**src/rtl/delay_sample_feeder_if.sv**
```systemverilog
// Bundle of the sample-in, control and channel-side signals of one
// delay_sample_feeder. The master drives samples, configuration and the
// channel ack; the slave is the feeder itself.
interface delay_sample_feeder_if #(
  parameter int DATA_W = 32,
  parameter int DEPTH  = 16,
  parameter int DLY_W  = 8
);
  localparam int CNT_W = $clog2(DEPTH) + 1;

  logic [DATA_W-1:0] din;
  logic              din_valid;
  logic              din_ready;
  logic [DLY_W-1:0]  delay_cfg;
  logic              cfg_load;
  logic              start;
  logic              stop;
  logic [DATA_W-1:0] x_o_porty;
  logic              srdyi_o;
  logic              delay_i;
  logic              sum_en_o;
  logic              sum_rst_o;
  logic [CNT_W-1:0]  fifo_count;
  logic              busy;
  logic              to_err;
  logic [2:0]        state_dbg;

  modport master (
    output din, din_valid, delay_cfg, cfg_load, start, stop, delay_i,
    input  din_ready, x_o_porty, srdyi_o, sum_en_o, sum_rst_o,
           fifo_count, busy, to_err, state_dbg
  );

  modport slave (
    input  din, din_valid, delay_cfg, cfg_load, start, stop, delay_i,
    output din_ready, x_o_porty, srdyi_o, sum_en_o, sum_rst_o,
           fifo_count, busy, to_err, state_dbg
  );
endinterface

```
**src/rtl/delay_sample_feeder.sv**
```systemverilog
// Per-channel sample transmitter: buffers samples in a small FIFO, waits a
// programmed number of clocks after start, then hands samples one at a time
// to a delay/sum channel and generates that channel's sum_en/sum_rst.
//
// Handshakes:
//   din side  - a word transfers on every rising edge where din_valid and
//               din_ready are both 1; din_ready is simply "FIFO not full",
//               so a pop in the same cycle never frees room early.
//   chan side - srdyi_o is a one-cycle strobe with x_o_porty valid in that
//               cycle; the channel acks by raising delay_i and the transfer
//               closes once delay_i falls again (or the ack wait times out).
module delay_sample_feeder #(
  parameter int DATA_W = 32,
  parameter int DEPTH  = 16,
  parameter int DLY_W  = 8,
  parameter int TO_CYC = 15
) (
  input  logic                 clk,
  input  logic                 GlobalReset,
  delay_sample_feeder_if.slave bus
);
  localparam int AW    = $clog2(DEPTH);
  localparam int CNT_W = AW + 1;
  localparam int TO_W  = $clog2(TO_CYC);

  typedef enum logic [2:0] {
    S_IDLE     = 3'd0,
    S_DELAY    = 3'd1,
    S_ISSUE    = 3'd2,
    S_WAIT_ACK = 3'd3,
    S_WAIT_REL = 3'd4,
    S_STARVE   = 3'd5
  } state_t;

  state_t            state_q;
  logic [DATA_W-1:0] mem [DEPTH];
  logic [AW-1:0]     wr_ptr_q, rd_ptr_q;
  logic [CNT_W-1:0]  count_q, count_d;
  logic [DLY_W-1:0]  delay_q, cnt_q;
  logic [TO_W-1:0]   to_cnt_q;
  logic              stop_pend_q;
  logic [DATA_W-1:0] x_q;
  logic              srdy_q, sum_en_q, sum_rst_q, to_err_q;

  logic   full, have, push, pop, stop_now, to_hit;
  state_t hs_next;

  assign full     = (count_q == CNT_W'(DEPTH));
  assign have     = (count_q != '0);
  assign push     = bus.din_valid && !full;
  assign stop_now = stop_pend_q || bus.stop;
  assign to_hit   = (state_q == S_WAIT_ACK) && !bus.delay_i &&
                    (to_cnt_q == TO_W'(TO_CYC - 1));
  assign count_d  = count_q + CNT_W'(push) - CNT_W'(pop);

  // Pop decision (pop == entering ISSUE) and the exit target of a handshake
  always_comb begin
    pop     = 1'b0;
    hs_next = S_STARVE;
    if (stop_now)  hs_next = S_IDLE;
    else if (have) hs_next = S_ISSUE;
    case (state_q)
      S_IDLE:     pop = bus.start && (delay_q == '0) && have;
      S_DELAY:    pop = !bus.stop && (cnt_q == DLY_W'(1)) && have;
      S_WAIT_ACK: pop = to_hit && !stop_now && have;
      S_WAIT_REL: pop = !bus.delay_i && !stop_now && have;
      S_STARVE:   pop = !bus.stop && have;
      default:    pop = 1'b0;
    endcase
  end

  // FIFO storage write (no reset needed on the data array)
  always_ff @(posedge clk) begin
    if (push) mem[wr_ptr_q] <= bus.din;
  end

  // FIFO pointers and occupancy; pointers wrap naturally at DEPTH
  always_ff @(posedge clk) begin
    if (GlobalReset) begin
      wr_ptr_q <= '0;
      rd_ptr_q <= '0;
      count_q  <= '0;
    end else begin
      if (push) wr_ptr_q <= wr_ptr_q + AW'(1);
      if (pop)  rd_ptr_q <= rd_ptr_q + AW'(1);
      count_q <= count_d;
    end
  end

  // Control FSM with registered channel-side outputs
  always_ff @(posedge clk) begin
    if (GlobalReset) begin
      state_q     <= S_IDLE;
      delay_q     <= '0;
      cnt_q       <= '0;
      to_cnt_q    <= '0;
      stop_pend_q <= 1'b0;
      x_q         <= '0;
      srdy_q      <= 1'b0;
      sum_en_q    <= 1'b0;
      sum_rst_q   <= 1'b0;
      to_err_q    <= 1'b0;
    end else begin
      srdy_q    <= 1'b0;
      sum_rst_q <= 1'b0;
      if (pop) begin
        x_q    <= mem[rd_ptr_q];
        srdy_q <= 1'b1;
      end
      case (state_q)
        S_IDLE: begin
          if (bus.cfg_load) delay_q <= bus.delay_cfg;
          if (bus.start) begin
            sum_rst_q   <= 1'b1;
            sum_en_q    <= 1'b1;
            stop_pend_q <= 1'b0;
            if (delay_q != '0) begin
              state_q <= S_DELAY;
              cnt_q   <= delay_q;
            end else begin
              state_q <= have ? S_ISSUE : S_STARVE;
            end
          end
        end
        S_DELAY: begin
          if (bus.stop) begin
            state_q  <= S_IDLE;
            sum_en_q <= 1'b0;
          end else if (cnt_q == DLY_W'(1)) begin
            state_q <= have ? S_ISSUE : S_STARVE;
          end else begin
            cnt_q <= cnt_q - DLY_W'(1);
          end
        end
        S_ISSUE: begin
          if (bus.stop) stop_pend_q <= 1'b1;
          state_q  <= S_WAIT_ACK;
          to_cnt_q <= '0;
        end
        S_WAIT_ACK: begin
          if (bus.stop) stop_pend_q <= 1'b1;
          if (bus.delay_i) begin
            state_q <= S_WAIT_REL;
          end else if (to_hit) begin
            // Sample is written off as lost; carry on as if released
            to_err_q <= 1'b1;
            state_q  <= hs_next;
            if (hs_next == S_IDLE) begin
              sum_en_q    <= 1'b0;
              stop_pend_q <= 1'b0;
            end
          end else begin
            to_cnt_q <= to_cnt_q + TO_W'(1);
          end
        end
        S_WAIT_REL: begin
          if (bus.stop) stop_pend_q <= 1'b1;
          if (!bus.delay_i) begin
            state_q <= hs_next;
            if (hs_next == S_IDLE) begin
              sum_en_q    <= 1'b0;
              stop_pend_q <= 1'b0;
            end
          end
        end
        S_STARVE: begin
          if (bus.stop) begin
            state_q  <= S_IDLE;
            sum_en_q <= 1'b0;
          end else if (have) begin
            state_q <= S_ISSUE;
          end
        end
        default: state_q <= S_IDLE;
      endcase
    end
  end

  assign bus.din_ready  = !full;
  assign bus.x_o_porty  = x_q;
  assign bus.srdyi_o    = srdy_q;
  assign bus.sum_en_o   = sum_en_q;
  assign bus.sum_rst_o  = sum_rst_q;
  assign bus.fifo_count = count_q;
  assign bus.busy       = (state_q != S_IDLE);
  assign bus.to_err     = to_err_q;
  assign bus.state_dbg  = state_q;
endmodule
```
**src/flat_wrapper.sv**
```systemverilog
// flat-port wrapper written by rule: the top's interface ports become plain ports
module delay_sample_feeder_flat 
#(
  parameter int DATA_W = 32,
  parameter int DEPTH  = 16,
  parameter int DLY_W  = 8,
  parameter int TO_CYC = 15
)
  (clk, GlobalReset, bus_din, bus_din_valid, bus_delay_cfg, bus_cfg_load, bus_start, bus_stop, bus_delay_i, bus_din_ready, bus_x_o_porty, bus_srdyi_o, bus_sum_en_o, bus_sum_rst_o, bus_fifo_count, bus_busy, bus_to_err, bus_state_dbg);
  delay_sample_feeder_if #(.DATA_W(DATA_W), .DEPTH(DEPTH), .DLY_W(DLY_W)) bus_i ();
  input  logic clk;
  input  logic GlobalReset;
  input wire logic [$bits(bus_i.din)-1:0] bus_din;
  input wire logic [$bits(bus_i.din_valid)-1:0] bus_din_valid;
  input wire logic [$bits(bus_i.delay_cfg)-1:0] bus_delay_cfg;
  input wire logic [$bits(bus_i.cfg_load)-1:0] bus_cfg_load;
  input wire logic [$bits(bus_i.start)-1:0] bus_start;
  input wire logic [$bits(bus_i.stop)-1:0] bus_stop;
  input wire logic [$bits(bus_i.delay_i)-1:0] bus_delay_i;
  output wire logic [$bits(bus_i.din_ready)-1:0] bus_din_ready;
  output wire logic [$bits(bus_i.x_o_porty)-1:0] bus_x_o_porty;
  output wire logic [$bits(bus_i.srdyi_o)-1:0] bus_srdyi_o;
  output wire logic [$bits(bus_i.sum_en_o)-1:0] bus_sum_en_o;
  output wire logic [$bits(bus_i.sum_rst_o)-1:0] bus_sum_rst_o;
  output wire logic [$bits(bus_i.fifo_count)-1:0] bus_fifo_count;
  output wire logic [$bits(bus_i.busy)-1:0] bus_busy;
  output wire logic [$bits(bus_i.to_err)-1:0] bus_to_err;
  output wire logic [$bits(bus_i.state_dbg)-1:0] bus_state_dbg;
  assign bus_i.din = bus_din;
  assign bus_i.din_valid = bus_din_valid;
  assign bus_i.delay_cfg = bus_delay_cfg;
  assign bus_i.cfg_load = bus_cfg_load;
  assign bus_i.start = bus_start;
  assign bus_i.stop = bus_stop;
  assign bus_i.delay_i = bus_delay_i;
  assign bus_din_ready = bus_i.din_ready;
  assign bus_x_o_porty = bus_i.x_o_porty;
  assign bus_srdyi_o = bus_i.srdyi_o;
  assign bus_sum_en_o = bus_i.sum_en_o;
  assign bus_sum_rst_o = bus_i.sum_rst_o;
  assign bus_fifo_count = bus_i.fifo_count;
  assign bus_busy = bus_i.busy;
  assign bus_to_err = bus_i.to_err;
  assign bus_state_dbg = bus_i.state_dbg;
  delay_sample_feeder #(.DATA_W(DATA_W), .DEPTH(DEPTH), .DLY_W(DLY_W), .TO_CYC(TO_CYC)) u_core (.clk(clk), .GlobalReset(GlobalReset), .bus(bus_i));
endmodule
```
**config.mk**
```make
export PLATFORM = asap7
export DESIGN_NAME = delay_sample_feeder_flat
export DESIGN_NICKNAME = d
export VERILOG_FILES = /design/src/rtl/delay_sample_feeder_if.sv /design/src/rtl/delay_sample_feeder.sv /design/src/flat_wrapper.sv
export SDC_FILE = /design/constraint.sdc
export NUM_CORES = 1
export LEC_CHECK = 0
export ABC_CLOCK_PERIOD_IN_PS = 345
export BUFFER_PORTS_ARGS = -buffer_cell BUFx2_ASAP7_75t_R
export CORE_MARGIN = 2.5
export CORE_UTILIZATION = 60
export CORNER = BC
export CTS_BUF_LIST = BUFx8_ASAP7_75t_R
export DETAILED_ROUTE_END_ITERATION = 7
export PLACE_DENSITY = 0.79
export RECOVER_POWER = 100
export SYNTH_ARGS = -nofsm -noshare
export SYNTH_HDL_FRONTEND = slang
export SYNTH_SLANG_ARGS = --single-unit
```
**constraint.sdc**
```tcl
# times in ps, capacitances in fF
create_clock -name clk -period 345 [get_ports clk]
set_input_delay 17.25 -clock clk [delete_from_list [all_inputs] [get_ports clk]]
set_output_delay 17.25 -clock clk [all_outputs]
set_load 0.5 [all_outputs]
```
## Word level (Yosys, flattened, before mapping)

Memories as Yosys holds them, arrays and structs flattened. A register that Yosys moved wholly into a read port is not among the register bits.
Index checks and enable logic that the tools add are counted.

| operators by class | value |
|---|---|
| multiplexer cells | 39 |
| add/sub/neg operators | 6 |
| reduce and logical (&&, ||, !) cells | 36 |
| equality and inequality tests | 20 |
| bitwise operators | 2 |

Operators with widths:

| kind | count |
|---|---|
| 2-to-1 mux 3 bit | 11 |
| 2-to-1 mux 8 bit | 4 |
| one-hot mux 3 bit (6 select lines) | 1 |
| 2-to-1 mux 1 bit | 16 |
| one-hot mux 8 bit (2 select lines) | 1 |
| adder 4 x 1 -> 4 bit, second input constant | 3 |
| logical AND 1 bit | 12 |
| inequality test 2 bit, second input constant | 6 |
| AND reduction 5 bit | 2 |
| inequality test 3 x 2 -> 1 bit, second input constant | 3 |
| == test 8 x 1 -> 1 bit, second input constant | 1 |
| logical NOT 8 bit | 1 |
| 2-to-1 mux 4 bit | 2 |
| one-hot mux 1 bit (4 select lines) | 2 |
| one-hot mux 4 bit (2 select lines) | 1 |
| nonzero test 4 bit | 2 |
| nonzero test 8 bit | 1 |
| subtractor 8 x 1 -> 8 bit, second input constant | 1 |
| == test 3 x 2 -> 1 bit, second input constant | 2 |
| == test 3 bit, second input constant | 2 |
| logical NOT 3 bit | 2 |
| inequality test 2 x 1 -> 1 bit, second input constant | 3 |
| AND reduction 3 bit | 2 |
| AND reduction 6 bit | 1 |
| other kinds (14) | 21 |

| word-level totals | value |
|---|---|
| output and inout bits | 46 |
| register bits | 41 |
| memories kept | 1 |
| word-level logic and storage cells | 116 |
| memory bits (writable) | 512 |

Memories:

| name | words | bits a word | rd ports | clocked after Yosys merged registers in | write ports | RTL line | text |
|---|---|---|---|---|---|---|---|
| u_core.mem | 16 | 32 | 1 | 1 | 1 | delay_sample_feeder.sv:36 | `logic [DATA_W-1:0] mem [DEPTH];` |

## Longest topological paths before layout

Gate-level depths: netlist of the first run.

| depth | value |
|---|---|
| depth in word-level cells | 8 |
| depth in mapped cells | 13 |
| mapped depth without buffers | 12 |

## Least setup slack after synthesis of the first run

OpenSTA, ideal clock, no wires.

| path | value |
|---|---|
| kind | register -> register |
| from | register u_core.cnt_q[1] |
| to | register u_core.count_q[4], in the netlist u_core.bus.fifo_count[4] |
| arrival time | 288.5 ps |
| required time | 330.0 ps |
| slack | 41.4 ps |
| cell stages (with the launch flop) | 13 |
| buffers on the path | 0 |
| cells stage by stage | DFFHQNx1 -> AND4x1 -> AND5x2 -> AND2x4 -> AO211x2 -> AND3x1 -> NOR2x1 -> AND2x2 -> FAx1 -> NOR2x1 -> AO32x1 -> XNOR2x2 -> AND2x2 |

| between the ends | value |
|---|---|
| cells in the longest elaborated chain, start to end | 5 |

RTL lines:

| what | RTL line | text |
|---|---|---|
| from (decl) | delay_sample_feeder.sv:39 | `logic [DLY_W-1:0] delay_q, cnt_q;` |
| from (signal assigned) | delay_sample_feeder.sv:119 | `cnt_q <= delay_q;` |
| from (signal assigned) | delay_sample_feeder.sv:132 | `cnt_q <= cnt_q - DLY_W'(1);` |
| == test 8 x 1 -> 1 bit | delay_sample_feeder.sv:64 | `S_DELAY: pop = !bus.stop && (cnt_q == DLY_W'(1)) && have;` |
| logical AND 1 bit (2 in series) | delay_sample_feeder.sv:64 |  |
| one-hot mux 1 bit (5 select lines) | delay_sample_feeder.sv:62 | `case (state_q)` |
| subtractor 5 x 1 -> 5 bit | delay_sample_feeder.sv:54 | `assign count_d = count_q + CNT_W'(push) - CNT_W'(pop);` |
| to (signal assigned) | delay_sample_feeder.sv:86 | `count_q <= count_d;` |
| to (decl) | delay_sample_feeder.sv:38 | `logic [CNT_W-1:0] count_q, count_d;` |

Every way passes these cells.
A chain may end at the register's enable or synchronous reset.

## Worst setup path in the final report of the first run

| path | value |
|---|---|
| from | register u_core.count_q[1], in the netlist u_core.bus.fifo_count[1] |
| to | memory u_core.mem[1][12] |

| between the ends | value |
|---|---|
| cells in the longest elaborated chain, start to end | 5 |

RTL lines:

| what | RTL line | text |
|---|---|---|
| == test 5 bit | delay_sample_feeder.sv:48 | `assign full = (count_q == CNT_W'(DEPTH));` |
| logical NOT 1 bit | delay_sample_feeder.sv:50 | `assign push = bus.din_valid && !full;` |
| logical AND 1 bit | delay_sample_feeder.sv:50 |  |
| 2-to-1 mux 1 bit | delay_sample_feeder.sv:74 | `if (push) mem[wr_ptr_q] <= bus.din;` |
| 2-to-1 mux 1 bit (not written as such) | delay_sample_feeder.sv:74 |  |
| to (decl) | delay_sample_feeder.sv:36 |  |

Every way passes these cells.

==> results.md, run 1 <==
- Worst slew margin: 0.4308
- DP Worst Slack: 23.51 ps
- Dpl hpwl: 5.314 mm
- HP Start: bus_din[25]
- Max Cap Violations: 0
- Final design utilization: 0.6453
- Die height: 30.77 um
- Peak Freq: 3.025 GHz
- Cell count after placement: 3343
- Share of post-route cells with drive strength above 1: 0.2461
- Synth Area per Inst: 0.1242 um2
- Min-delay worst type: in2reg
- Avg WL per Cell: 2.417 um
- Ys Warns: 1
- Slew Viols, Final: 0
- Area Overhead vs Synth: 5.673%
- Commonest non-fill, non-tap cell in the layout: DFFHQNx1
- Setup Skew: between 4 and 5 ps
- Worst-path clk slew: 12 ps
- Ports: 93
- Worst Path Class, Setup: reg2reg
- Num Clock Sinks: 585
- Clock Latency Late Sink: 67 ps
- IO Port Bufs: 92
- Die width: 30.77 um
- Post-synth cell types: 39
- Startpoint types: register
- Root buffer selected by CTS: BUFx8
- RSZ-0062 raised after global routing: no
- Top post-synthesis cells by area: DFFHQNx1 43%, AO21x1 10%, NOR2x1 9.6%, OA211x2 8.9%, NAND2x1 7.6%
- PostCTS Resize Cnt: 0
- Worst r2r path cells: 8
- Yosys top cell by area: DFFHQNx1
- Post-synthesis adder-cell area fraction: 0.0005124
- End of the worst hold path: u_core.mem[6][25]
- Routability cong.: 0.5574
- Core Box Area: roughly 650 um2
- Rows: 94
- Sequential cell area: 170.6 um2
- Worst IR Drop VDD: between 7 and 8 mV
- Syn_nets: 3255
- Fin crit period: between 300 and 400 ps
- Design Power: ~8.7 mW
- Worst-margin pin slew: 182.1 ps
- ANT cells: 0
- Number of global-route vias before repair: 24670
- Reg-to-reg slack, setup: between 10 and 15 ps
- Power density over the cells: 20560 nW/um2
- CTS Hold Bufs: 125
- Hold Slack: 5.261 ps
- GRT overflow: 0
- Final Cell Area: approximately 420 um2
- Sum of negative setup slack: 0 ps
- Vias: 27800
- Largest net degree at the start of global routing: 134
- Pleak: 280.1 nW
- WP data required: 403 ps
- Initial DRC count: roughly 710
- Post-synthesis simple-gate area fraction: 0.2505
- Period utilization: 0.9583
- DP Area: 397.6 um2
- Drt pass-1 iters: 4
- Arrival time worst endpoint: between 300 and 400 ps
- Crit Reg-Reg Endpoint: u_core.mem[1][12]
- Initial Utilization: 0.6107
- H-tree depth: 3
- Post-synthesis xor/xnor area fraction: 0.003221
- Fillers: about 3200
- Hold Fails Final Rpt: 0
- Commonest non-fill, non-tap cells in the layout: 582 x DFFHQNx1, 471 x AO21x1, 439 x NOR2x1
- Status: finished clean
- Setup WS post-layout: 14.39 ps
- Sequential-to-total area share from yosys stat: 0.4282
- CTS tree: done
- Min-Delay Path Depth: 4
- Multi-input gate area: 189.4 um2
- Total Die Area: 946.6 um2
- Main combinational cell family by area after synthesis: simple AND/OR/NAND/NOR gates
- TritonCTS Buffers: 67
- Final WL: 8.653 mm
- Compound-cell area share of the yosys netlist: 0.2216
- Nets: 3349
- Reg2Reg Launch Point: u_core.bus.fifo_count[1]
- Final setup viols: 0
- Layout Cells excl Fill: approximately 3600
- Vias per inst: 7.766
- Netlist area before placement: 398.4 um2
- Post-route ant nets: 0
- First-pass GRT wire length: ~13 mm
- CP Capture Type: register
- Post-Synthesis Cells: roughly 3200
- FF+latch count, synth: ~590
- Post-CTS setup buffers: 0
- Crit Path Max Fanout: 42
- Residual DRC: 0
- Area fraction of the dominant cell type after synthesis: 0.4282
- Longest Clk Path Bufs: 3
- Total GRT Usage: 0.1073
## worst max-delay path: stages, from the launching register on
cell and delay [ps]:
DFFHQNx1 52, AND4x1 40, AO21x1 31, NOR2x1 21
AND2x2 38, AND3x2 25, BUFx2 60, NOR2x1 18
AO21x1 15
## power by group
part,switching [mW],leakage (nW),internal (mW)
combinational,1.29,186,1.49
clock,0.896,13.0,1.09
sequential,0.413,81.6,3.48
## synthesized netlist by cell type
| cell | n |
|---|---|
| DFFHQNx1 | 585 |
| AO21x2 | 1 |
| OAI21x1 | 7 |
| AND2x4 | 3 |
| AOI21x1 | 6 |
| AND2x2 | 22 |
| XNOR2x2 | 8 |
| INVx1 | 324 |
| OA21x2 | 82 |
| FAx1 | 1 |
| OR5x1 | 2 |
| OAI22x1 | 3 |
| AOI211x1 | 1 |
| OR2x2 | 6 |
| NOR2x1 | 439 |
| AND5x2 | 1 |
| OA22x2 | 1 |
| AND3x2 | 2 |
| AND4x2 | 1 |
| BUFx3 | 38 |
| OR4x1 | 5 |
| NAND2x2 | 1 |
| AO32x2 | 1 |
| OA211x2 | 305 |
| BUFx4f | 12 |
| AO32x1 | 2 |
| NOR2x2 | 1 |
| INVx8 | 1 |
| AND4x1 | 6 |
| AO21x1 | 470 |
| AND3x1 | 121 |
| NAND2x1 | 346 |
| BUFx6f | 36 |
| BUFx2 | 186 |
| AO211x2 | 1 |
| BUFx12f | 1 |
| OR3x1 | 176 |
| INVx2 | 2 |
| AO31x2 | 1 |
## kinds of logic (layout without fill, tap and decap cells)
logic type / count (synthesis) / count (layout)
fa+ha+maj: 1 / 1
compound gates: 881 / 881
flops: 585 / 585
simple gates: 1132 / 1132
buf+inv: 600 / 737
xor+xnor: 8 / 8
## layer usage
metal	routed length, um	GRT usage	share of wire	vias to the layer above
M2	3045	0.2537	0.35	14900
M5	194	0.01884	0.022	4
M7	0	0	0	-
M1	-	-	-	10780
M4	1150	0.02185	0.13	191
M6	1	0	0.00012	0
M3	4262	0.2245	0.49	1928
## state kept, by name (all words and copies together), names as in the netlist
register               count
u_core.mem               512
u_core.bus.x_o_porty      32
u_core.cnt_q               8
u_core.delay_q             8
u_core.bus.fifo_count      5
u_core.rd_ptr_q            4
u_core.to_cnt_q            4
u_core.wr_ptr_q            4
u_core.bus.state_dbg       3
u_core.bus.srdyi_o         1
u_core.bus.sum_en_o        1
u_core.bus.sum_rst_o       1
u_core.bus.to_err          1
u_core.stop_pend_q         1
## worst max-delay path by stage
stage                              from                       end  slack, ps  cells past startpoint
2_1_floorplan           u_core.cnt_q[1]  u_core.bus.fifo_count[4]         41                     12
3_3_place_gp    u_core.bus.state_dbg[0]  u_core.bus.fifo_count[4]         26                     12
3_5_place_dp    u_core.bus.state_dbg[0]  u_core.bus.fifo_count[4]         24                     12
4_1_cts         u_core.bus.state_dbg[0]  u_core.bus.fifo_count[4]         25                     12
5_1_grt        u_core.bus.fifo_count[1]         u_core.mem[1][12]          9                      8
6_report       u_core.bus.fifo_count[1]         u_core.mem[1][12]         14                      8
## final cells by class
cell class                 count  area share
clock buffer                  82     0.03408
clock inverter                30    0.003221
inverter                     327     0.03429
multi-input combinational   2022      0.4499
sequential                   585      0.4054
tap                          236     0.01635
timing repair buffer         298     0.05677
Power figures use the tool's default switching activity.
==> run 2, diff against run 1 <==
CORE_UTILIZATION = 55   (was 60)
PLACE_DENSITY = 0.74   (was 0.79)
==> run 2 against run 1 <==
  * Fmax is 1.2% lower
  * Clock-buffer cell count is 6 higher
  * Sequential cell count stayed put
  * Register-to-register slack worse by 4 ps
  * Power is 1.4% higher
  * Design area is 0.56% higher
  * Clock power is 6% higher
==> results.md, run 2 (synthesized netlist as in run 1, its figures left out) <==
- Area Overhead vs Synth: 6.270%
- Initial DRC count: 738 (+4.7%)
- Reg2Reg Launch Point: u_core.bus.fifo_count[1]
- Rows: 98 (+4.3%)
- Max reg flops: 512 (unchanged)
- Routability cong.: 0.5588 (+0.25%)
- Worst Path Class, Setup: reg2reg
- Critical path, cell by cell: AND4x1, NAND2x1, AND2x2, AND3x1, AND3x1, BUFx2, NOR2x1, AO21x1
- DP Worst Slack: 18.31 ps (-5.200 ps)
- Arrival time worst endpoint: 398 ps (+9 ps)
- ANT cells: 0 (unchanged)
- Commonest non-fill, non-tap cell in the layout: DFFHQNx1
- Slew Viols, Final: 0 (unchanged)
- Total Die Area: 1018 um2 (+7.6%)
- Bufs and invs on worst path: 1 (unchanged)
- Sum of negative setup slack: 0 ps (unchanged)
- TritonCTS Buffers: 68 (+1.5%)
- CTS Hold Bufs: 140 (+12%)
- Post-CTS setup buffers: 0 (unchanged)
- Setup WS post-layout: 10.50 ps (-3.887 ps)
- Reg with most FFs: u_core.mem
- Worst setup path endpoint: u_core.mem[4][0]
- Worst-margin pin slew: 223.8 ps (+41.63 ps)
- Dpl hpwl: 5.355 mm (+0.78%)
- Largest stage delay, worst path: 103 ps (+43 ps)
- Total GRT Usage: 0.1039 (-0.003355)
- Fin crit period: 334.5 ps (+3.887 ps)
- WP data required: 409 ps (+5 ps)
- Longest Clk Path Bufs: 3 (unchanged)
- Die height: 31.91 um (+3.7%)
- Residual DRC: 0 (unchanged)
- Commonest non-fill, non-tap cells in the layout: 582 x DFFHQNx1, 471 x AO21x1, 439 x NOR2x1
- Drt pass-1 iters: 4 (unchanged)
- Final WL: 9.032 mm (+4.4%)
- Number of global-route vias before repair: 25050 (+1.5%)
- Worst IR Drop VDD: 9.732 mV (+32%)
- CP top delay family: simple AND/OR/NAND/NOR gates
- Crit Path Max Fanout: 23 (-45%)
- RSZ-0062 raised after global routing: no
- Max Cap Violations: 0 (unchanged)
- CP Depth: 8 (unchanged)
- Setup Skew: 3.996 ps (-0.008730 ps)
- Clock Latency Late Sink: 68 ps (about the same)
- Largest net degree at the start of global routing: 94 (-30%)
- PostCTS Resize Cnt: 0 (unchanged)
- Status: finished clean
- Share of post-route cells with drive strength above 1: 0.2540 (+0.007898)
- Avg WL per Cell: 2.501 um (+3.5%)
- Final setup viols: 0 (unchanged)
- Vias per inst: 7.857 (+1.2%)
- Die width: 31.91 um (+3.7%)
- Num Clock Sinks: 585 (unchanged)
- Post-route ant nets: 0 (unchanged)
- Cell repeated most along the worst path: AND3x1
- Crit Reg-Reg Endpoint: u_core.mem[4][0]
- GRT overflow: 0 (unchanged)
- Root buffer selected by CTS: BUFx8
- Period utilization: 0.9696 (+0.01127)
- IO Port Bufs: 92 (unchanged)
- Slowest-stage cell, CP: AND3x1
- Worst r2r path cells: 8 (unchanged)
- Worst-path clk slew: 12 ps (about the same)
- Reg-to-reg slack, setup: 11 ps (-4 ps)
- Critical Path Start: u_core.bus.fifo_count[1]
- Vias: 28380 (+2.1%)
- Peak Freq: 2.990 GHz (-1.2%)
- Pleak: 281.8 nW (+0.59%)
- Power density over the cells: 20740 nW/um2 (+0.86%)
- Nets: 3366 (+0.51%)
- Hold Fails Final Rpt: 0 (unchanged)
- H-tree depth: 3 (unchanged)
- Min-delay worst type: in2reg
- First-pass GRT wire length: 13.72 mm (+3.7%)
- CTS tree: done
- CP Capture Type: register
- Startpoint types: register
- Core Box Area: 710.1 um2 (+8.9%)
- Ports: 93 (unchanged)
- Initial Utilization: 0.5610 (-0.04967)
- Worst slew margin: 0.3007 (-0.1301)
## run 2: worst min-delay path: stages
cell and delay [ps]:
BUFx2 11, BUFx2 15, BUFx2 17, AND3x1 12, AO21x1 13
## run 2: how the worst min path moves through the flow
stage	endpoint	slack (ps)	from	cells after the start
after detailed placement	u_core.bus.sum_rst_o	35	bus_start	2
after global routing	u_core.mem[1][26]	3	bus_din[26]	4
after floorplan	u_core.bus.sum_rst_o	17	bus_start	1
after CTS	u_core.mem[7][26]	0.6	bus_din[26]	4
after global placement	u_core.bus.sum_rst_o	35	bus_start	2
final	u_core.mem[13][1]	6	bus_din[1]	5
## run 2: report_power, final
part	switching [mW]	internal (mW)
registers	0.424	3.48
clock network	0.929	1.17
logic	1.28	1.50
## run 2: per-layer routing
layer	wire length, um	track usage	vias to the layer above
M6	0	0	0
M3	4297	0.2102	1965
M7	0	0	-
M4	1176	0.02209	201
M1	-	-	10820
M5	212	0.01914	0
M2	3345	0.2531	15400
## run 2: per-stage QoR
stage / instances / hold slack (ps) / total power, mW / instance area [um2] / util
after global placement: 3354 / 34.65 / 6.661 / 398.0 / 0.5605
final: 3612 / 5.988 / 8.781 / 423.3 / 0.5961
after detailed placement: 3354 / 35.17 / 6.698 / 398.0 / 0.5605
after CTS: 3612 / 0.5536 / 8.777 / 425.1 / 0.5986
after global routing: 3612 / 2.769 / 9.005 / 423.3 / 0.5961
after floorplan: 3207 / 16.71 / 6.399 / 398.4 / -
## run 2: final cells by class
cell class / count / area (um2)
Sequential cell: 585 / 170.6
Timing Repair Buffer: 314 / 24.80
Clock inverter: 30 / 1.443
Inverter: 327 / 14.43
Fill cell: 3519 / 286.8
Multi-Input combinational cell: 2022 / 189.5
Clock buffer: 88 / 15.40
Tap cell: 246 / 7.173
==> run 3, diff against run 2 <==
CTS_BUF_LIST = BUFx4_ASAP7_75t_R   (was BUFx8_ASAP7_75t_R)
==> run 3 against run 2 <==
  * Critical path depth rose by 1
  * Combinational power rose by 2%
  * Die area did not move
  * Clock power fell by 8%
  * Hold slack improved by 0.59 ps
  * Wire length rose by 0.45%
  * Power fell by 1.3%
  * Sequential power barely moved
  * Register-to-register slack got worse by 2 ps
  * Utilization rose by 0.46 points
  * First-iteration DRC count fell by 14%
  * Fmax fell by 0.66%
==> results.md, run 3 (synthesized netlist as in run 1, its figures left out) <==
- Number of global-route vias before repair: 25640 (+2.4%)
- Fin crit period: 336.7 ps (+2.232 ps)
- Longest Clk Path Bufs: 3 (unchanged)
- GRT overflow: 0 (unchanged)
- Slew Viols, Final: 0 (unchanged)
- CTS tree: done
- H-tree depth: 3 (unchanged)
- Hold Fails Final Rpt: 0 (unchanged)
- Vias: 28720 (+1.2%)
- Initial DRC count: 638 (-14%)
- Period utilization: 0.9760 (+0.006469)
- Power density over the cells: 20310 nW/um2 (-2.1%)
- Residual DRC: 0 (unchanged)
- DP Worst Slack: 18.31 ps (unchanged)
- Largest net degree at the start of global routing: 94 (unchanged)
- Peak Freq: 2.970 GHz (-0.66%)
- Wire length on M3: 4.342 mm (+1.0%)
- Clock Latency Late Sink: 81 ps (+13 ps)
- Reg with most FFs: u_core.mem
- Setup WS post-layout: 8.270 ps (-2.232 ps)
- Reg-to-reg slack, setup: 8 ps (-2 ps)
- Pleak: 283.1 nW (+0.45%)
- Final setup viols: 0 (unchanged)
- Commonest non-fill, non-tap cell in the layout: DFFHQNx1
- Rows: 98 (unchanged)
- Post-CTS setup buffers: 0 (unchanged)
- TritonCTS Buffers: 98 (+44%)
- Dpl hpwl: 5.355 mm (unchanged)
- Post-route M2 wirelength: 3.356 mm (+0.33%)
- Startpoint types: register
- ANT cells: 0 (unchanged)
- Root buffer selected by CTS: BUFx4
- End of the worst hold path: u_core.mem[14][20]
- CP Capture Type: register
- Arrival time worst endpoint: 407 ps (+9 ps)
- Die height: 31.91 um (unchanged)
- Max Cap Violations: 0 (unchanged)
- Initial Utilization: 0.5610 (unchanged)
- Layout Cells excl Fill: 3714 (+2.8%)
- IO Port Bufs: 92 (unchanged)
- Total GRT Usage: 0.1045 (+0.0005081)
- Worst r2r path cells: 9 (+1)
- Max reg flops: 512 (unchanged)
- Crit Reg-Reg Endpoint: u_core.mem[5][27]
- Commonest non-fill, non-tap cells in the layout: 582 x DFFHQNx1, 471 x AO21x1, 439 x NOR2x1
- Final WL: 9.073 mm (+0.45%)
- Cell count after placement: 3354 (unchanged)
- First-pass GRT wire length: 13.83 mm (+0.81%)
- Reg2Reg Launch Point: u_core.bus.fifo_count[1]
- Avg WL per Cell: 2.443 um (-2.3%)
- Crit Path Max Fanout: 34 (+48%)
- Design Power: 8.665 mW (-1.3%)
- Die width: 31.91 um (unchanged)
- RSZ-0062 raised after global routing: no
- Nets: 3457 (+2.7%)
- Area Overhead vs Synth: 7.097%
- Sum of negative setup slack: 0 ps (unchanged)
- Status: finished clean
- Worst Path Class, Setup: reg2reg
- Routability cong.: 0.5588 (unchanged)
- Setup Skew: 6.275 ps (+2.280 ps)
- Final design utilization: 0.6008 (+0.004640)
- HP Start: bus_din[20]
- Share of post-route cells with drive strength above 1: 0.2823 (+0.02828)
- Worst-margin pin slew: 229.2 ps (+5.459 ps)
- M4 wire len: 1.160 mm (-1.4%)
- Vias per inst: 7.732 (-1.6%)
- WP data required: 416 ps (+7 ps)
- Post-route ant nets: 0 (unchanged)
- Worst-path clk slew: 13 ps (about the same)
- Worst IR Drop VDD: 10.97 mV (+13%)
- Min-Delay Path Depth: 5 (unchanged)
- Core Box Area: 710.1 um2 (unchanged)
- Worst slew margin: 0.2836 (-0.01706)
- Total Die Area: 1018 um2 (unchanged)
- Num Clock Sinks: 585 (unchanged)
- Ports: 93 (unchanged)
- Min-delay worst type: in2reg
- Drt pass-1 iters: 4 (unchanged)
run 3: per-stage QoR:
stage               instance area (um2)  hold WS, ps
floorplan                         398.4        16.71
global placement                  398.0        34.65
detailed placement                398.0        35.17
CTS                               428.4     0.009263
global route                      426.6       0.7412
finish                            426.6        6.573
run 3: timing repair:
action / in CTS / in global routing
resized for setup: 0 / 0
hold endpoints to repair: 542 / 0
hold buffers: 201 / 0
run 3: layout make-up:
| cell class | instances | area, um2 |
|---|---|---|
| fillers | 3577 | 283.5 |
| multi-input cells | 2022 | 189.5 |
| flip-flops and latches | 585 | 170.6 |
| repair buffers | 375 | 29.17 |
| clock buffers | 148 | 15.10 |
| inverters | 327 | 14.43 |
| well taps | 246 | 7.173 |
| clock inverters | 11 | 0.6415 |
run 3: critical path: stages (launching register included):
cell and delay, ps:
DFFHQNx1 53, AND4x1 39, AO21x1 29, NOR2x1 19, AND2x2 35, AND3x1 38
BUFx3 37, NOR2x1 16, AO21x1 14, BUFx2 13
run 3: metal layers:
metal | track usage | share of wire | vias up
M7 | 0 | 0 | -
M6 | 0 | 0.00022 | 2
M5 | 0.01996 | 0.023 | 4
M4 | 0.02352 | 0.13 | 232
M3 | 0.2122 | 0.48 | 1968
M2 | 0.2513 | 0.37 | 15500
M1 | - | - | 11010
run 3: where the power goes:
group / total (mW) / internal [mW] / switching (mW)
Sequential: 3.90 / 3.48 / 0.425
Clock: 1.94 / 1.02 / 0.918
Combinational: 2.83 / 1.53 / 1.29
Total: 8.67 / 6.03 / 2.64
run 3: worst max-delay path by stage:
stage / from / to / slack [ps] / depth (start not counted)
2_1_floorplan: u_core.cnt_q[1] / u_core.bus.fifo_count[4] / 41 / 12
3_3_place_gp: u_core.bus.state_dbg[0] / u_core.bus.fifo_count[4] / 24 / 12
3_5_place_dp: u_core.bus.state_dbg[0] / u_core.bus.fifo_count[4] / 18 / 12
4_1_cts: u_core.bus.state_dbg[0] / u_core.bus.fifo_count[4] / 18 / 12
5_1_grt: u_core.bus.fifo_count[1] / u_core.mem[5][25] / 4 / 9
6_report: u_core.bus.fifo_count[1] / u_core.mem[5][27] / 8 / 9
